File: src/rtl/serial_link_pkg.sv
// Shared types and constants for the serial link PHY transmitter.
// The PRBS7 constants are only used when SERIAL_LINK_PHY_TX_PRBS_EN is defined.
package serial_link_pkg;

  localparam int unsigned ClkDivW = 6;
  typedef logic [ClkDivW-1:0] clk_div_t;

  typedef enum logic [1:0] {
    IDLE  = 2'd0,
    RUN   = 2'd1,
    DRAIN = 2'd2
  } tx_state_e;

  // PRBS7 polynomial x^7 + x^6 + 1: feedback taps are register bits 6 and 5.
  localparam logic [6:0] Prbs7Seed = 7'h7F;
  localparam logic [6:0] Prbs7Taps = 7'h60;

  function automatic logic [6:0] prbs7_step(input logic [6:0] s);
    return {s[5:0], ^(s & Prbs7Taps)};
  endfunction

endpackage

File: src/rtl/serial_link_phy_tx_lane_prbs.sv
// Single-lane PRBS7 generator; present only with SERIAL_LINK_PHY_TX_PRBS_EN.
// o_bit is the oldest register bit, so the lane emits the seed MSB first.
`ifdef SERIAL_LINK_PHY_TX_PRBS_EN
module serial_link_phy_tx_lane_prbs
  import serial_link_pkg::*;
#(
  parameter logic [6:0] Seed = Prbs7Seed
) (
  input  logic clk_i,
  input  logic rst_ni,
  input  logic i_load,
  input  logic i_step,
  output logic o_bit
);

  logic [6:0] r_lfsr;

  // A step wins over a reload so the first RUN edge already advances.
  always_ff @(posedge clk_i or negedge rst_ni) begin
    if (!rst_ni) begin
      r_lfsr <= Seed;
    end else if (i_step) begin
      r_lfsr <= prbs7_step(r_lfsr);
    end else if (i_load) begin
      r_lfsr <= Seed;
    end
  end

  assign o_bit = r_lfsr[6];

endmodule
`endif

File: src/rtl/serial_link_phy_tx_mc.sv
// Multi-channel source-synchronous TX PHY: forwards a divided clock and SDR/DDR lane data.
// Optional PRBS7 test pattern per lane when SERIAL_LINK_PHY_TX_PRBS_EN is defined.
module serial_link_phy_tx_mc
  import serial_link_pkg::*;
#(
  parameter int unsigned NumChannels = 2,
  parameter int unsigned NumLanes    = 8,
  parameter int unsigned MaxClkDiv   = 32
) (
  input  logic                              clk_i,
  input  logic                              rst_ni,
  input  logic [$clog2(MaxClkDiv):0]        clk_div_i,
  input  logic [$clog2(MaxClkDiv):0]        clk_shift_start_i,
  input  logic [$clog2(MaxClkDiv):0]        clk_shift_end_i,
  input  logic                              ddr_en_i,
  input  logic [NumChannels-1:0]            chan_en_i,
  input  logic [NumChannels*2*NumLanes-1:0] data_i,
  input  logic                              valid_i,
`ifdef SERIAL_LINK_PHY_TX_PRBS_EN
  input  logic                              prbs_en_i,
`endif
  output logic                              ready_o,
  output logic                              busy_o,
  output logic [NumChannels-1:0]            ddr_clk_o,
  output logic [NumChannels*NumLanes-1:0]   ddr_o
);

  localparam int unsigned BeatW = NumChannels * 2 * NumLanes;
  localparam int unsigned LaneW = NumChannels * NumLanes;

  // Handshake: ready_o is a registered window that is high for the last counter
  // cycle of each RUN period; a beat transfers on the clk_i edge where
  // valid_i && ready_o, and it is driven on the lanes for the whole next period.

  function automatic clk_div_t clamp_div(input clk_div_t v);
    if (v < clk_div_t'(2)) return clk_div_t'(2);
    if (v > clk_div_t'(MaxClkDiv)) return clk_div_t'(MaxClkDiv);
    return {v[ClkDivW-1:1], 1'b0};
  endfunction

  tx_state_e        r_state, w_state_d;
  clk_div_t         r_cnt, w_cnt_d;
  clk_div_t         r_div, r_start, r_end;
  clk_div_t         w_div_d, w_start_d, w_end_d, w_half;
  logic             r_ddr_en, w_ddr_en_d;
  logic [NumChannels-1:0] r_chan_en, w_chan_en_d;
  logic [BeatW-1:0] r_beat, w_beat_d;
  logic [NumChannels-1:0] r_clk, w_clk_d;
  logic [LaneW-1:0] r_ddr, w_ddr_d;
  logic             r_ready, w_ready_d;
  logic             r_busy;
  logic             w_start_run, w_last, w_accept, w_active_d, w_hi, w_toggle;
  logic             w_prbs_d;
  logic [NumLanes-1:0] w_lanes;

`ifdef SERIAL_LINK_PHY_TX_PRBS_EN
  logic             r_prbs_en;
  logic             w_prbs_step;
  logic [LaneW-1:0] w_prbs_bits;

  assign w_prbs_d    = w_start_run ? prbs_en_i : r_prbs_en;
  assign w_prbs_step = w_prbs_d && w_active_d &&
                       ((w_cnt_d == '0) || (w_ddr_en_d && (w_cnt_d == w_half)));

  for (genvar g = 0; g < LaneW; g++) begin : g_prbs
    serial_link_phy_tx_lane_prbs #(
      .Seed(Prbs7Seed ^ 7'(g + 1))
    ) u_lane_prbs (
      .clk_i (clk_i),
      .rst_ni(rst_ni),
      .i_load(r_state == IDLE),
      .i_step(w_prbs_step),
      .o_bit (w_prbs_bits[g])
    );
  end
`else
  assign w_prbs_d = 1'b0;
`endif

  // Config is captured only on the IDLE->RUN edge; the output flops already use it.
  always_comb begin
    w_start_run = (r_state == IDLE) && valid_i;
    w_div_d     = w_start_run ? clamp_div(clk_div_t'(clk_div_i)) : r_div;
    w_start_d   = w_start_run ? clk_div_t'(clk_shift_start_i) : r_start;
    w_end_d     = w_start_run ? clk_div_t'(clk_shift_end_i) : r_end;
    w_ddr_en_d  = w_start_run ? ddr_en_i : r_ddr_en;
    w_chan_en_d = w_start_run ? chan_en_i : r_chan_en;
    w_last      = (r_cnt == r_div - clk_div_t'(1));
    w_accept    = valid_i && r_ready;

    w_state_d = r_state;
    w_cnt_d   = '0;
    w_beat_d  = r_beat;
    unique case (r_state)
      IDLE: begin
        w_beat_d = '0;
        if (valid_i) w_state_d = RUN;
      end
      RUN: begin
        w_cnt_d = w_last ? '0 : r_cnt + clk_div_t'(1);
        if (w_last && !valid_i) w_state_d = DRAIN;
        if (w_accept) w_beat_d = data_i;
      end
      DRAIN: begin
        w_cnt_d = w_last ? '0 : r_cnt + clk_div_t'(1);
        if (w_last) w_state_d = IDLE;
      end
      default: w_state_d = IDLE;
    endcase

    w_active_d = (w_state_d != IDLE);
    w_half     = w_div_d >> 1;
    w_hi       = w_ddr_en_d && (w_cnt_d >= w_half);
    w_toggle   = (w_cnt_d == w_start_d) ^ (w_cnt_d == w_end_d);
    w_ready_d  = (w_state_d == RUN) && (w_cnt_d == w_div_d - clk_div_t'(1)) && !w_prbs_d;

    w_clk_d = '1;
    w_ddr_d = '0;
    w_lanes = '0;
    for (int c = 0; c < NumChannels; c++) begin
      w_lanes = w_hi ? w_beat_d[c*2*NumLanes+NumLanes +: NumLanes]
                     : w_beat_d[c*2*NumLanes +: NumLanes];
`ifdef SERIAL_LINK_PHY_TX_PRBS_EN
      if (w_prbs_d) w_lanes = w_prbs_bits[c*NumLanes +: NumLanes];
`endif
      if (w_active_d && w_chan_en_d[c]) begin
        w_clk_d[c]                   = r_clk[c] ^ w_toggle;
        w_ddr_d[c*NumLanes +: NumLanes] = w_lanes;
      end
    end
  end

  always_ff @(posedge clk_i or negedge rst_ni) begin
    if (!rst_ni) begin
      r_state   <= IDLE;
      r_cnt     <= '0;
      r_div     <= clk_div_t'(2);
      r_start   <= '0;
      r_end     <= '0;
      r_ddr_en  <= 1'b0;
      r_chan_en <= '0;
      r_beat    <= '0;
      r_clk     <= '1;
      r_ddr     <= '0;
      r_ready   <= 1'b0;
      r_busy    <= 1'b0;
`ifdef SERIAL_LINK_PHY_TX_PRBS_EN
      r_prbs_en <= 1'b0;
`endif
    end else begin
      r_state   <= w_state_d;
      r_cnt     <= w_cnt_d;
      r_div     <= w_div_d;
      r_start   <= w_start_d;
      r_end     <= w_end_d;
      r_ddr_en  <= w_ddr_en_d;
      r_chan_en <= w_chan_en_d;
      r_beat    <= w_beat_d;
      r_clk     <= w_clk_d;
      r_ddr     <= w_ddr_d;
      r_ready   <= w_ready_d;
      r_busy    <= w_active_d;
`ifdef SERIAL_LINK_PHY_TX_PRBS_EN
      r_prbs_en <= w_prbs_d;
`endif
    end
  end

  assign ready_o   = r_ready;
  assign busy_o    = r_busy;
  assign ddr_clk_o = r_clk;
  assign ddr_o     = r_ddr;

endmodule

File: config.mk
export PLATFORM = asap7
export DESIGN_NAME = serial_link_phy_tx_mc
export DESIGN_NICKNAME = d
export VERILOG_FILES = /design/src/rtl/serial_link_pkg.sv /design/src/rtl/serial_link_phy_tx_lane_prbs.sv /design/src/rtl/serial_link_phy_tx_mc.sv
export SDC_FILE = /design/constraint.sdc
export NUM_CORES = 1
export LEC_CHECK = 0
export BUFFER_PORTS_ARGS = -buffer_cell BUFx4_ASAP7_75t_R
export CAP_MARGIN = 10
export CORE_ASPECT_RATIO = 0.8
export CORE_MARGIN = 1
export CORE_UTILIZATION = 48
export CORNER = TC
export CTS_CLUSTER_DIAMETER = 8
export DETAILED_ROUTE_END_ITERATION = 12
export PLACE_DENSITY_LB_ADDON = 0.05
export SYNTH_ARGS = -nofsm -noshare
export SYNTH_HDL_FRONTEND = slang
export SYNTH_SLANG_ARGS = --single-unit
File: constraint.sdc
# times in ps, capacitances in fF
create_clock -name clk_i -period 598 [get_ports clk_i]
set_input_delay 89.7 -clock clk_i [delete_from_list [all_inputs] [get_ports clk_i]]
set_output_delay 89.7 -clock clk_i [all_outputs]
set_load 2 [all_outputs]
==> results of run 1 <==
## logic make-up after synthesis
group	count (synthesis)	synth area share (%)
adders and majority gates	1	0.219
DFF	81	51.2
and+or+nand+nor	82	12.7
AOI/OAI and AO/OA	96	19.0
buffers and inverters	93	8.60
other	1	0.0729
xor gates and xnor gates	31	8.31
## worst max-delay path by stage
stage	from	slack [ps]	end
after CTS	r_div[0]	85	ddr_o[14]
final	r_div[0]	79	ddr_o[10]
after global routing	r_div[0]	68	ddr_o[10]
after global placement	r_div[0]	92	ddr_o[5]
after detailed placement	r_div[0]	91	ddr_o[5]
after floorplan	r_div[2]	158	ddr_o[13]
## worst max-delay path: stages, from the launching register on
cell,delay (ps)
DFFASRHQNx1,89
AND4x2,40
OR3x1,30
OA21x2,18
OA21x2,32
OA211x2,49
AO222x2,46
AO21x1,24
AOI21x1,66
NOR2x2,62
OA211x2,50
## per-layer routing
layer / global-route usage [%] / wire length (um) / vias up
M7: 0 / 0 / -
M6: 0 / 0 / 0
M5: 2.52 / 43 / 0
M4: 2.90 / 102 / 49
M3: 14.5 / 502 / 220
M2: 18.7 / 428 / 2173
M1: - / - / 1479
## Yosys cell counts (2+ instances only)
library cell / number
OR2x2: 6
AOI21x1: 4
AND3x1: 4
BUFx3: 2
AND4x1: 3
DFFASRHQNx1: 81
OA211x2: 23
AO22x1: 32
BUFx2: 13
NAND3x1: 2
AO21x1: 9
AND4x2: 2
OR3x1: 29
INVx1: 71
XOR2x2: 9
BUFx6f: 4
OA21x2: 19
XNOR2x2: 21
AND2x2: 3
NAND2x1: 18
BUFx4f: 3
OAI21x1: 4
NOR2x1: 11
## sequential cells by signal, summed over array words and instances (netlist names)
| name | flops |
|---|---|
| r_div | 6 |
| r_chan_en | 2 |
| r_state | 2 |
| r_start | 6 |
| r_cnt | 6 |
| r_beat | 32 |
| r_ddr_en | 1 |
| ddr_o | 16 |
| ready_o | 1 |
| busy_o | 1 |
| r_end | 6 |
| ddr_clk_o | 2 |
## layout by cell type (no fill, tap or decap), types with 2 or more instances in the layout
cell / instances
BUFx4: 83
DFFASRHQNx1: 81
TIEHIx1: 81
INVx1: 71
AO22x1: 32
OR3x1: 29
OA211x2: 23
XNOR2x2: 21
OA21x2: 19
NAND2x1: 18
NOR2x1: 11
AO21x1: 9
XOR2x2: 9
OR2x2: 6
AND3x1: 4
AOI21x1: 4
OAI21x1: 4
AND4x1: 3
AND2x2: 3
AND4x2: 2
NAND3x1: 2
BUFx8: 2
## power groups by stage
stage          registers [W]  clock network [W]  logic, W
3_3_place_gp        0.000250                  0  0.000487
2_1_floorplan       0.000245                  0  0.000461
6_report            0.000246           0.000103  0.000493
4_1_cts             0.000246           0.000105  0.000493
3_5_place_dp        0.000251                  0  0.000491
5_1_grt             0.000249           0.000109  0.000514
## final cells by class
cell class	count	area share (%)
repair buffers	75	10.5
inverters	71	4.25
flip-flops and latches	81	42.1
clock inverters	3	0.360
multi-input cells	210	33.0
well taps	72	2.88
tie cells	81	4.85
clock buffers	13	2.12
## through the flow
step	instance area [um^2]	util (%)	total power (W)	setup slack, ps	hold slack (ps)
4_1_cts	73.0	60.5	0.000844	84.9	50.8
5_1_grt	73.0	60.5	0.000872	68.3	48.3
3_3_place_gp	71.2	59.0	0.000737	91.8	66.5
2_1_floorplan	63.5	-	0.000706	158	63.0
6_report	73.0	60.5	0.000842	78.6	45.3
3_5_place_dp	71.2	59.0	0.000742	90.8	67.8
==> results.md, run 1 <==
- Avg Vias per Cell: 6.47
- TritonCTS buffer count: 9
- GR Overflow Total: 0
- Total routed wirelength: 1080 um
- Post-CTS Setup Inserts: 0
- Synthesis-stage register bit count: 81
- Logic pwr share: 58.5%
- Ys Warns: 1
- Fin. max-slew vios: 0
- Storage cell area: 30.7 um^2
- Slew headroom: 24.5%
- CP Launch Type: register
- Post_cts resized: 0
- # fillers: 668
- WP data arrival: 576 ps
- Multi-input gate area: 24.1 um^2
- Pleak: 49.2 nW
- Worst Setup End Kind: register
- Vias: 3921
- Required @ worst endpoint: 655 ps
- Placed cell count: 590
- Final count of negative-setup-slack endpoints: 0
- Yosys top cell by area: DFFASRHQNx1
- Min-Delay Path Class: input port to asynchronous set/reset pin
- Yosys cell types: 35
- # DRC: 0
- Final Hold Vio Count: 0
- Worst Max-Slew Pin Slew: 242 ps
- Min Tclk post-route: 519 ps
- Fin crit share: 86.9%
- Count of input and output buffers: 74
- Internal: 0.000538 W
- Critical path class: register to register
- First-pass DRT Iterations: 3
- Synth Cell Area: 60.0 um^2
- Clk sinks: 81
- Root Buffer: BUFx4
- Synth Flop Type: DFFASRHQNx1
- Max Cap Viol: 0
- Initial Util: 49.7%
- R2R Path End: ddr_o[10]
- Gr usage total: 7.82%
- DIE WIDTH: 14.5 um
- Nets: 585
- Die H: 12.0 um
- TritonCTS clock tree: built
- R2r setup slk: 79 ps
- Routed len/inst: 1.78 um
- First-pass GRT wire length: 1770 um
- Ant diodes: 0
- Sw frac: 36.1%
- R2r worst-path depth: 10
- CP max FO: 17
- Pwr Density: 11500 nW/um^2
- Asr flop ratio synth: 100%
- Sequential Power Share: 29.2%
- P_sw: 0.000304 W
- RSZ-0062 raised after global routing: false
- Post-DP HPWL: 774 um
- Iteration-0 DRC Markers: 85
- Cells after Synth: 385
- Fin Setup TNS: 0 ps
- VDD IR max: 3.34 mV
- Gp weighted congestion: 0.532
- Row cnt: 36
- CTS hold repair buffers: 0
- Worst flop-to-flop path startpoint: r_div[0]
- Post-synthesis sequential area ratio: 51.2%
- I/O pin total: 76
- Top achievable clock speed: 1930 MHz
- Largest net degree at the start of global routing: 82
- Fraction of layout instances using a drive strength above 1: 33.7%
- Status: finished, final reports clean
- Area added between synthesis and finish: 21.7%
- Main area contributors after synthesis: DFFASRHQNx1 51%, AO22x1 7.0%, XNOR2x2 5.6%, INVx1 5.2%, OA211x2 4.5%
- Clock Pin Slew Worst Setup and Hold Paths: 24 ps
- Full die area: 174 um^2
- Top cell type's share of synthesized area: 51.2%
- H-tree levels: 3
- CTS Buffer Depth: 2
- Final Non-Filler Cells: 606
- Final ANT Viol Nets: 0
- Core box area: 121 um^2
- Synth Area per Inst: 0.156 um^2
- Later-pin clock latency in the skew report: 63 ps
- Clock power share: 12.2%
- Vias in the first global route: 3753
- Clock skew: 4.13 ps
Note: power is estimated with default switching activity, not from simulation.
==> inputs of run 2 (changes only) <==
--- a/config.mk
+++ b/config.mk
@@ -13,7 +13,7 @@
 export CORNER = TC
 export CTS_CLUSTER_DIAMETER = 8
 export DETAILED_ROUTE_END_ITERATION = 12
-export PLACE_DENSITY_LB_ADDON = 0.05
+export PLACE_DENSITY = 0.69
 export SYNTH_ARGS = -nofsm -noshare
 export SYNTH_HDL_FRONTEND = slang
 export SYNTH_SLANG_ARGS = --single-unit
==> results.md, run 2 (synthesis gave the netlist of run 1 again) <==
- Cells on Worst Hold Path: 2
- CP max FO: 17 (unchanged)
- Max Cap Viol: 0 (unchanged)
- R2r setup slk: 81 ps (was 79 ps)
- TritonCTS buffer count: 9 (unchanged)
- I/O pin total: 76 (unchanged)
- Final Hold Vio Count: 0 (unchanged)
- Min Tclk post-route: 517 ps (was 519 ps)
- RSZ-0062 raised after global routing: false (unchanged)
- Ant diodes: 0 (unchanged)
- Final ANT Viol Nets: 0 (unchanged)
- Largest Register: r_beat (unchanged)
- Clk sinks: 81 (unchanged)
- Slowest cell on crit path: DFFASRHQNx1 (unchanged)
- Die H: 12.0 um (unchanged)
- Buffers & Inverters on Critical Path: 0 (unchanged)
- Slew headroom: 34.9% (was 24.5%)
- Commonest non-fill, non-tap cells in the layout: 83 x BUFx4, 81 x DFFASRHQNx1, 81 x TIEHIx1 (unchanged)
- First-pass GRT wire length: 1750 um (was 1770 um)
- Avg Vias per Cell: 6.46 (was 6.47)
- Hold Startpoint: data_i[19]
- Routed len/inst: 1.78 um (about the same)
- Root Buffer: BUFx4 (unchanged)
- Row cnt: 36 (unchanged)
- Number of flip-flops in the largest register: 32 (unchanged)
- Worst Max-Slew Pin Slew: 208 ps (was 242 ps)
- Fin. max-slew vios: 0 (unchanged)
- Commonest non-fill, non-tap cell in the layout: BUFx4 (unchanged)
- Core box area: 121 um^2 (unchanged)
- Hold Slack: 50.3 ps (was 45.3 ps)
- CP cell instances: XOR2x2 > AND4x2 > AOI21x1 > AO21x2 > OA211x2 > AO222x2 > AO21x1 > AOI21x1 > NOR2x2 > OA211x2 (was AND4x2 > OR3x1 > OA21x2 > OA21x2 > OA211x2 > AO222x2 > AO21x1 > AOI21x1 > NOR2x2 > OA211x2)
- Status: finished, final reports clean (unchanged)
- VDD IR max: 3.14 mV (was 3.34 mV)
- Final instance area: 73.4 um^2 (was 73.0 um^2)
- Overall power: 0.000844 W (was 0.000842 W)
- Gp weighted congestion: 0.522 (was 0.532)
- DIE WIDTH: 14.5 um (unchanged)
- Slowest stage delay, CP: 79 ps (was 89 ps)
- Min-Delay Endpoint: r_beat[19]
- Crit. path cell count: 10 (unchanged)
- Count of input and output buffers: 74 (unchanged)
- Fin Setup TNS: 0 ps (unchanged)
- Pwr Density: 11500 nW/um^2 (about the same)
- Post-DP HPWL: 783 um (was 774 um)
- Total routed wirelength: 1080 um (about the same)
- Area added between synthesis and finish: 22.4% (was 21.7%)
- Worst Setup End Kind: register (unchanged)
- Fin crit share: 86.5% (was 86.9%)
- Required @ worst endpoint: 657 ps (was 655 ps)
- CTS Buffer Depth: 2 (unchanged)
- Vias: 3913 (was 3921)
- Largest net degree at the start of global routing: 82 (unchanged)
- R2R Path End: ddr_o[4] (was ddr_o[10])
- Clock Pin Slew Worst Setup and Hold Paths: 28 ps (was 24 ps)
- Post-CTS Setup Inserts: 0 (unchanged)
- Top Family by Delay on Critical Path: compound AO/OA/AOI/OAI gates (unchanged)
- First-pass DRT Iterations: 4 (was 3)
- Later-pin clock latency in the skew report: 64 ps (was 63 ps)
- WP data arrival: 576 ps (about the same)
- GR Overflow Total: 0 (unchanged)
- Worst flop-to-flop path startpoint: r_div[2] (was r_div[0])
- Top achievable clock speed: 1930 MHz (about the same)
- Final Util: 60.8% (was 60.5%)
- Final count of negative-setup-slack endpoints: 0 (unchanged)
- Vias in the first global route: 3635 (was 3753)
- Placed Area: 71.2 um^2 (unchanged)
- Nets: 585 (unchanged)
- Iteration-0 DRC Markers: 71 (was 85)
- R2r worst-path depth: 10 (unchanged)
- Clock skew: 4.09 ps (was 4.13 ps)
- Pleak: 49.3 nW (was 49.2 nW)
- Full die area: 174 um^2 (unchanged)
- CTS hold repair buffers: 0 (unchanged)
- Post_cts resized: 0 (unchanged)
- H-tree levels: 3 (unchanged)
- Critical path class: register to register (unchanged)
- TritonCTS clock tree: built (unchanged)
- Fraction of layout instances using a drive strength above 1: 33.7% (unchanged)
- # DRC: 0 (unchanged)
- Initial Util: 49.7% (unchanged)
- CP Launch Type: register (unchanged)
- Min-Delay Path Class: input port to register (was input port to asynchronous set/reset pin)
- Gr usage total: 7.77% (was 7.82%)
run 2: cell count changes in the layout (fill, tap and decap cells not counted), sizes merged:
cell | previous run | this run
BUF | 88 | 86
CKINVDC | 0 | 2
run 2: power by group:
part | leakage, nW | switching, W | internal (W) | total, W
registers | 13.3 | 0.0000317 | 0.000214 | 0.000245
logic | 33.6 | 0.000218 | 0.000274 | 0.000492
clock network | 2.30 | 0.0000616 | 0.0000453 | 0.000107
total | 49.3 | 0.000311 | 0.000534 | 0.000844
run 2: metrics by stage:
stage / worst slack [ps] / std cells
3_5_place_dp: 88.1 / 590
3_3_place_gp: 92.9 / 590
2_1_floorplan: 158 / 465
6_report: 80.9 / 606
4_1_cts: 82.9 / 606
5_1_grt: 65.8 / 606
run 2: cell type report:
| cell class | instances | area (um^2) |
|---|---|---|
| clock inverters | 5 | 0.962 |
| multi-input cells | 210 | 24.1 |
| clock buffers | 11 | 1.30 |
| fillers | 636 | 47.3 |
| repair buffers | 75 | 7.64 |
| flip-flops and latches | 81 | 30.7 |
| well taps | 72 | 2.10 |
| inverters | 71 | 3.11 |
| tie cells | 81 | 3.54 |
run 2: worst max path at each step:
stage / end / startpoint
6_report: ddr_o[4] / r_div[2]
4_1_cts: ddr_o[4] / r_div[2]
3_5_place_dp: ddr_o[4] / r_div[2]
5_1_grt: ddr_o[4] / r_div[2]
2_1_floorplan: ddr_o[13] / r_div[2]
3_3_place_gp: ddr_o[4] / r_div[0]
run 2: routing by layer:
| layer | up-vias | share of wire (%) | wire [um] | GRT usage, % |
|---|---|---|---|---|
| M1 | 1478 | - | - | - |
| M4 | 42 | 8.6 | 93 | 2.54 |
| M7 | - | 0 | 0 | 0 |
| M3 | 220 | 48 | 513 | 14.9 |
| M6 | 0 | 0 | 0 | 0 |
| M2 | 2173 | 39 | 425 | 18.3 |
| M5 | 0 | 4.0 | 43 | 2.59 |
==> inputs of run 3 (changes only) <==
--- a/config.mk
+++ b/config.mk
@@ -5,15 +5,16 @@
 export SDC_FILE = /design/constraint.sdc
 export NUM_CORES = 1
 export LEC_CHECK = 0
+export ABC_AREA = 1
 export BUFFER_PORTS_ARGS = -buffer_cell BUFx4_ASAP7_75t_R
 export CAP_MARGIN = 10
 export CORE_ASPECT_RATIO = 0.8
-export CORE_MARGIN = 1
+export CORE_MARGIN = 2.5
 export CORE_UTILIZATION = 48
 export CORNER = TC
 export CTS_CLUSTER_DIAMETER = 8
 export DETAILED_ROUTE_END_ITERATION = 12
-export PLACE_DENSITY = 0.69
+export PLACE_DENSITY = 0.68
 export SYNTH_ARGS = -nofsm -noshare
 export SYNTH_HDL_FRONTEND = slang
 export SYNTH_SLANG_ARGS = --single-unit
==> results.md, run 3 <==
- Most frequent cells after synthesis: 87 x INVx1, 81 x DFFASRHQNx1, 48 x BUFx2 (was 81 x DFFASRHQNx1, 71 x INVx1, 32 x AO22x1)
- Final instance area: 78.4 um^2 (was 73.4 um^2)
- Logic pwr share: 63.9% (was 58.3%)
- Area added between synthesis and finish: 15.0% (was 22.4%)
- # DRC: 0 (unchanged)
- Count leader, synth: INVx1 (was DFFASRHQNx1)
- Synthesis-stage register bit count: 81 (unchanged)
- Avg Vias per Cell: 6.50 (was 6.46)
- Post-CTS Setup Inserts: 0 (unchanged)
- Synth Flop Type: DFFASRHQNx1 (unchanged)
- RSZ-0062 raised after global routing: false (unchanged)
- # fillers: 764 (was 636)
- I/O pin total: 76 (unchanged)
- Pwr Density: 11300 nW/um^2 (was 11500 nW/um^2)
- Final ANT Viol Nets: 0 (unchanged)
- Root Buffer: BUFx4 (unchanged)
- Sw frac: 46.6% (was 36.8%)
- Slew headroom: 31.0% (was 34.9%)
- GR Overflow Total: 0 (unchanged)
- CTS hold repair buffers: 0 (unchanged)
- Post-DP HPWL: 1020 um (was 783 um)
- Nets: 640 (was 585)
- P_sw: 0.000414 W (was 0.000311 W)
- Required @ worst endpoint: 656 ps (was 657 ps)
- Min-Delay Path Class: input port to register (unchanged)
- Clock power share: 12.0% (was 12.7%)
- Top cell by count, worst path: AOI21x1
- Core box area: 136 um^2 (was 121 um^2)
- Commonest non-fill, non-tap cells in the layout: 87 x INVx1, 83 x BUFx4, 81 x DFFASRHQNx1, 81 x TIEHIx1, 35 x NOR2x1 (was 83 x BUFx4, 81 x DFFASRHQNx1, 81 x TIEHIx1)
- CP cell instances: NAND2x2 > NOR2x2 > AOI21x1 > AND2x2 > NOR2x2 > AOI21x1 > INVx2 > NOR2x1 > INVx1 > AO21x2 > NAND2x2 > INVx8 > OAI21x1 > AOI21x1 (was XOR2x2 > AND4x2 > AOI21x1 > AO21x2 > OA211x2 > AO222x2 > AO21x1 > AOI21x1 > NOR2x2 > OA211x2)
- Top cell type's share of synthesized area: 45.1% (was 51.2%)
- Ant diodes: 0 (unchanged)
- Fin. max-slew vios: 0 (unchanged)
- Clock skew: 5.12 ps (was 4.09 ps)
- Cells after Synth: 475 (was 385)
- Gr usage total: 5.82% (was 7.77%)
- Initial Util: 50.2% (was 49.7%)
- Synth Area per Inst: 0.143 um^2 (was 0.156 um^2)
- CP max FO: 17 (unchanged)
- Ys Warns: 1 (unchanged)
- Fin crit share: 80.9% (was 86.5%)
- Yosys cell types: 32 (was 35)
- WP data arrival: 541 ps (was 576 ps)
- Worst Setup End Kind: register (unchanged)
- Final Hold Vio Count: 0 (unchanged)
- Routed len/inst: 2.05 um (was 1.78 um)
- Slowest cell on crit path: DFFASRHQNx1 (unchanged)
- H-tree levels: 3 (unchanged)
- TritonCTS clock tree: built (unchanged)
- First-pass GRT wire length: 2140 um (was 1750 um)
- Clk sinks: 81 (unchanged)
- Sequential Power Share: 24.2% (was 29.1%)
- Largest net degree at the start of global routing: 82 (unchanged)
- Vias in the first global route: 4092 (was 3635)
- Fin Setup TNS: 0 ps (unchanged)
- Min Tclk post-route: 484 ps (was 517 ps)
- Overall power: 0.000888 W (was 0.000844 W)
- Placed Area: 76.6 um^2 (was 71.2 um^2)
- First-pass DRT Iterations: 3 (was 4)
- Total routed wirelength: 1360 um (was 1080 um)
- Yosys top cell by area: DFFASRHQNx1 (unchanged)
- Post-synthesis sequential area ratio: 45.1% (was 51.2%)
- Critical path class: register to register (unchanged)
- Die H: 15.7 um (was 12.0 um)
- Worst Max-Slew Pin Slew: 221 ps (was 208 ps)
- Asr flop ratio synth: 100% (unchanged)
- Hold Slack: 55.8 ps (was 50.3 ps)
- Fraction of layout instances using a drive strength above 1: 24.4% (was 33.7%)
- Row cnt: 38 (was 36)
- Max Cap Viol: 0 (unchanged)
- Final count of negative-setup-slack endpoints: 0 (unchanged)
- Full die area: 287 um^2 (was 174 um^2)
- Largest Register: r_beat (unchanged)
- Later-pin clock latency in the skew report: 65 ps (was 64 ps)
- Vias: 4325 (was 3913)
- Top achievable clock speed: 2070 MHz (was 1930 MHz)
- Slowest stage delay, CP: 97 ps (was 79 ps)
- VDD IR max: 4.10 mV (was 3.14 mV)
- Internal: 0.000474 W (was 0.000534 W)
- Number of flip-flops in the largest register: 32 (unchanged)
- Clock Pin Slew Worst Setup and Hold Paths: 26 ps (was 28 ps)
- Status: finished, final reports clean (unchanged)
- Synth Cell Area: 68.1 um^2 (was 60.0 um^2)
- Pleak: 52.7 nW (was 49.3 nW)
- Gp weighted congestion: 0.521 (was 0.522)
- Commonest non-fill, non-tap cell in the layout: INVx1 (was BUFx4)
- CP Launch Type: register (unchanged)
- Count of input and output buffers: 74 (unchanged)
- TritonCTS buffer count: 9 (unchanged)
- Post_cts resized: 0 (unchanged)
- Main area contributors after synthesis: DFFASRHQNx1 45%, INVx1 5.6%, AO32x1 5.5%, NAND3x1 5.2%, BUFx2 5.1% (was DFFASRHQNx1 51%, AO22x1 7.0%, XNOR2x2 5.6%, INVx1 5.2%, OA211x2 4.5%)
- CTS Buffer Depth: 2 (unchanged)
- Iteration-0 DRC Markers: 148 (was 71)
- DIE WIDTH: 18.3 um (was 14.5 um)
run 3: cell types whose count changed in the layout (fill, tap and decap cells not counted), moves of 22 or more:
cell,previous run,this run
AO32x1,0,32
OA211x2,23,0
OR3x1,29,7
AOI21x1,4,29
AO22x1,32,4
NOR2x1,11,35
run 3: cell families after synthesis:
logic type             count (synthesis)  share of synthesized area (%)
AO/OA/AOI/OAI                        117                           19.3
AND/OR/NAND/NOR                      102                           16.3
other                                  1                         0.0642
buffers and inverters                149                           13.4
XOR/XNOR                              25                           5.91
flip-flops                            81                           45.1
run 3: metal layers:
metal / wire length (um) / vias to the layer above / GRT usage (%)
M7: 0 / - / 0
M6: 0 / 0 / 0
M5: 91 / 0 / 2.65
M4: 164 / 56 / 3.28
M3: 611 / 267 / 10.4
M2: 491 / 2369 / 12.4
M1: - / 1633 / -
run 3: critical path: cells and delay by family (launching register included):
family / cells / cell delay [ps]
simple gates: 6 / 184
compound gates: 5 / 121
flops: 1 / 97
buf+inv: 3 / 59
run 3: worst paths after layout:
check	from	to	slack, ps	depth (start not counted)
setup / recovery	r_div[1]	ddr_o[11]	114	14
min in group asynchronous	rst_ni	r_div[2]	57	1
setup reg to reg	r_div[1]	ddr_o[11]	114	14
hold / removal	data_i[2]	r_beat[2]	56	2
hold reg to reg	r_beat[6]	r_beat[6]	68	2
max in group asynchronous	rst_ni	ddr_clk_o[1]	433	1
run 3: final cells by class:
cell class	count	area (um^2)	area share (%)
Tap cell	76	2.22	2.83
Inverter	91	4.13	5.26
Clock inverter	3	0.248	0.316
Tie cell	81	3.54	4.52
Sequential cell	81	30.7	39.2
Timing Repair Buffer	76	7.73	9.86
Clock buffer	13	1.57	2.01
Multi-Input combinational cell	244	28.2	36.0
run 3: metrics by stage:
| step | worst slack (ps) | instances | util (%) |
|---|---|---|---|
| finish | 114 | 665 | 57.7 |
| global route | 95.9 | 665 | 57.7 |
| CTS | 117 | 665 | 57.7 |
| detailed placement | 104 | 649 | 56.4 |
| global placement | 110 | 649 | 56.4 |
| floorplan | 187 | 555 | - |
run 3: power by group through the flow:
stage                     clock, W  sequential, W  combinational [W]
final                     0.000106       0.000215           0.000567
after floorplan                  0       0.000213           0.000544
after CTS                 0.000108       0.000215           0.000570
after global placement           0       0.000218           0.000562
after detailed placement         0       0.000219           0.000568
after global routing      0.000113       0.000217           0.000596
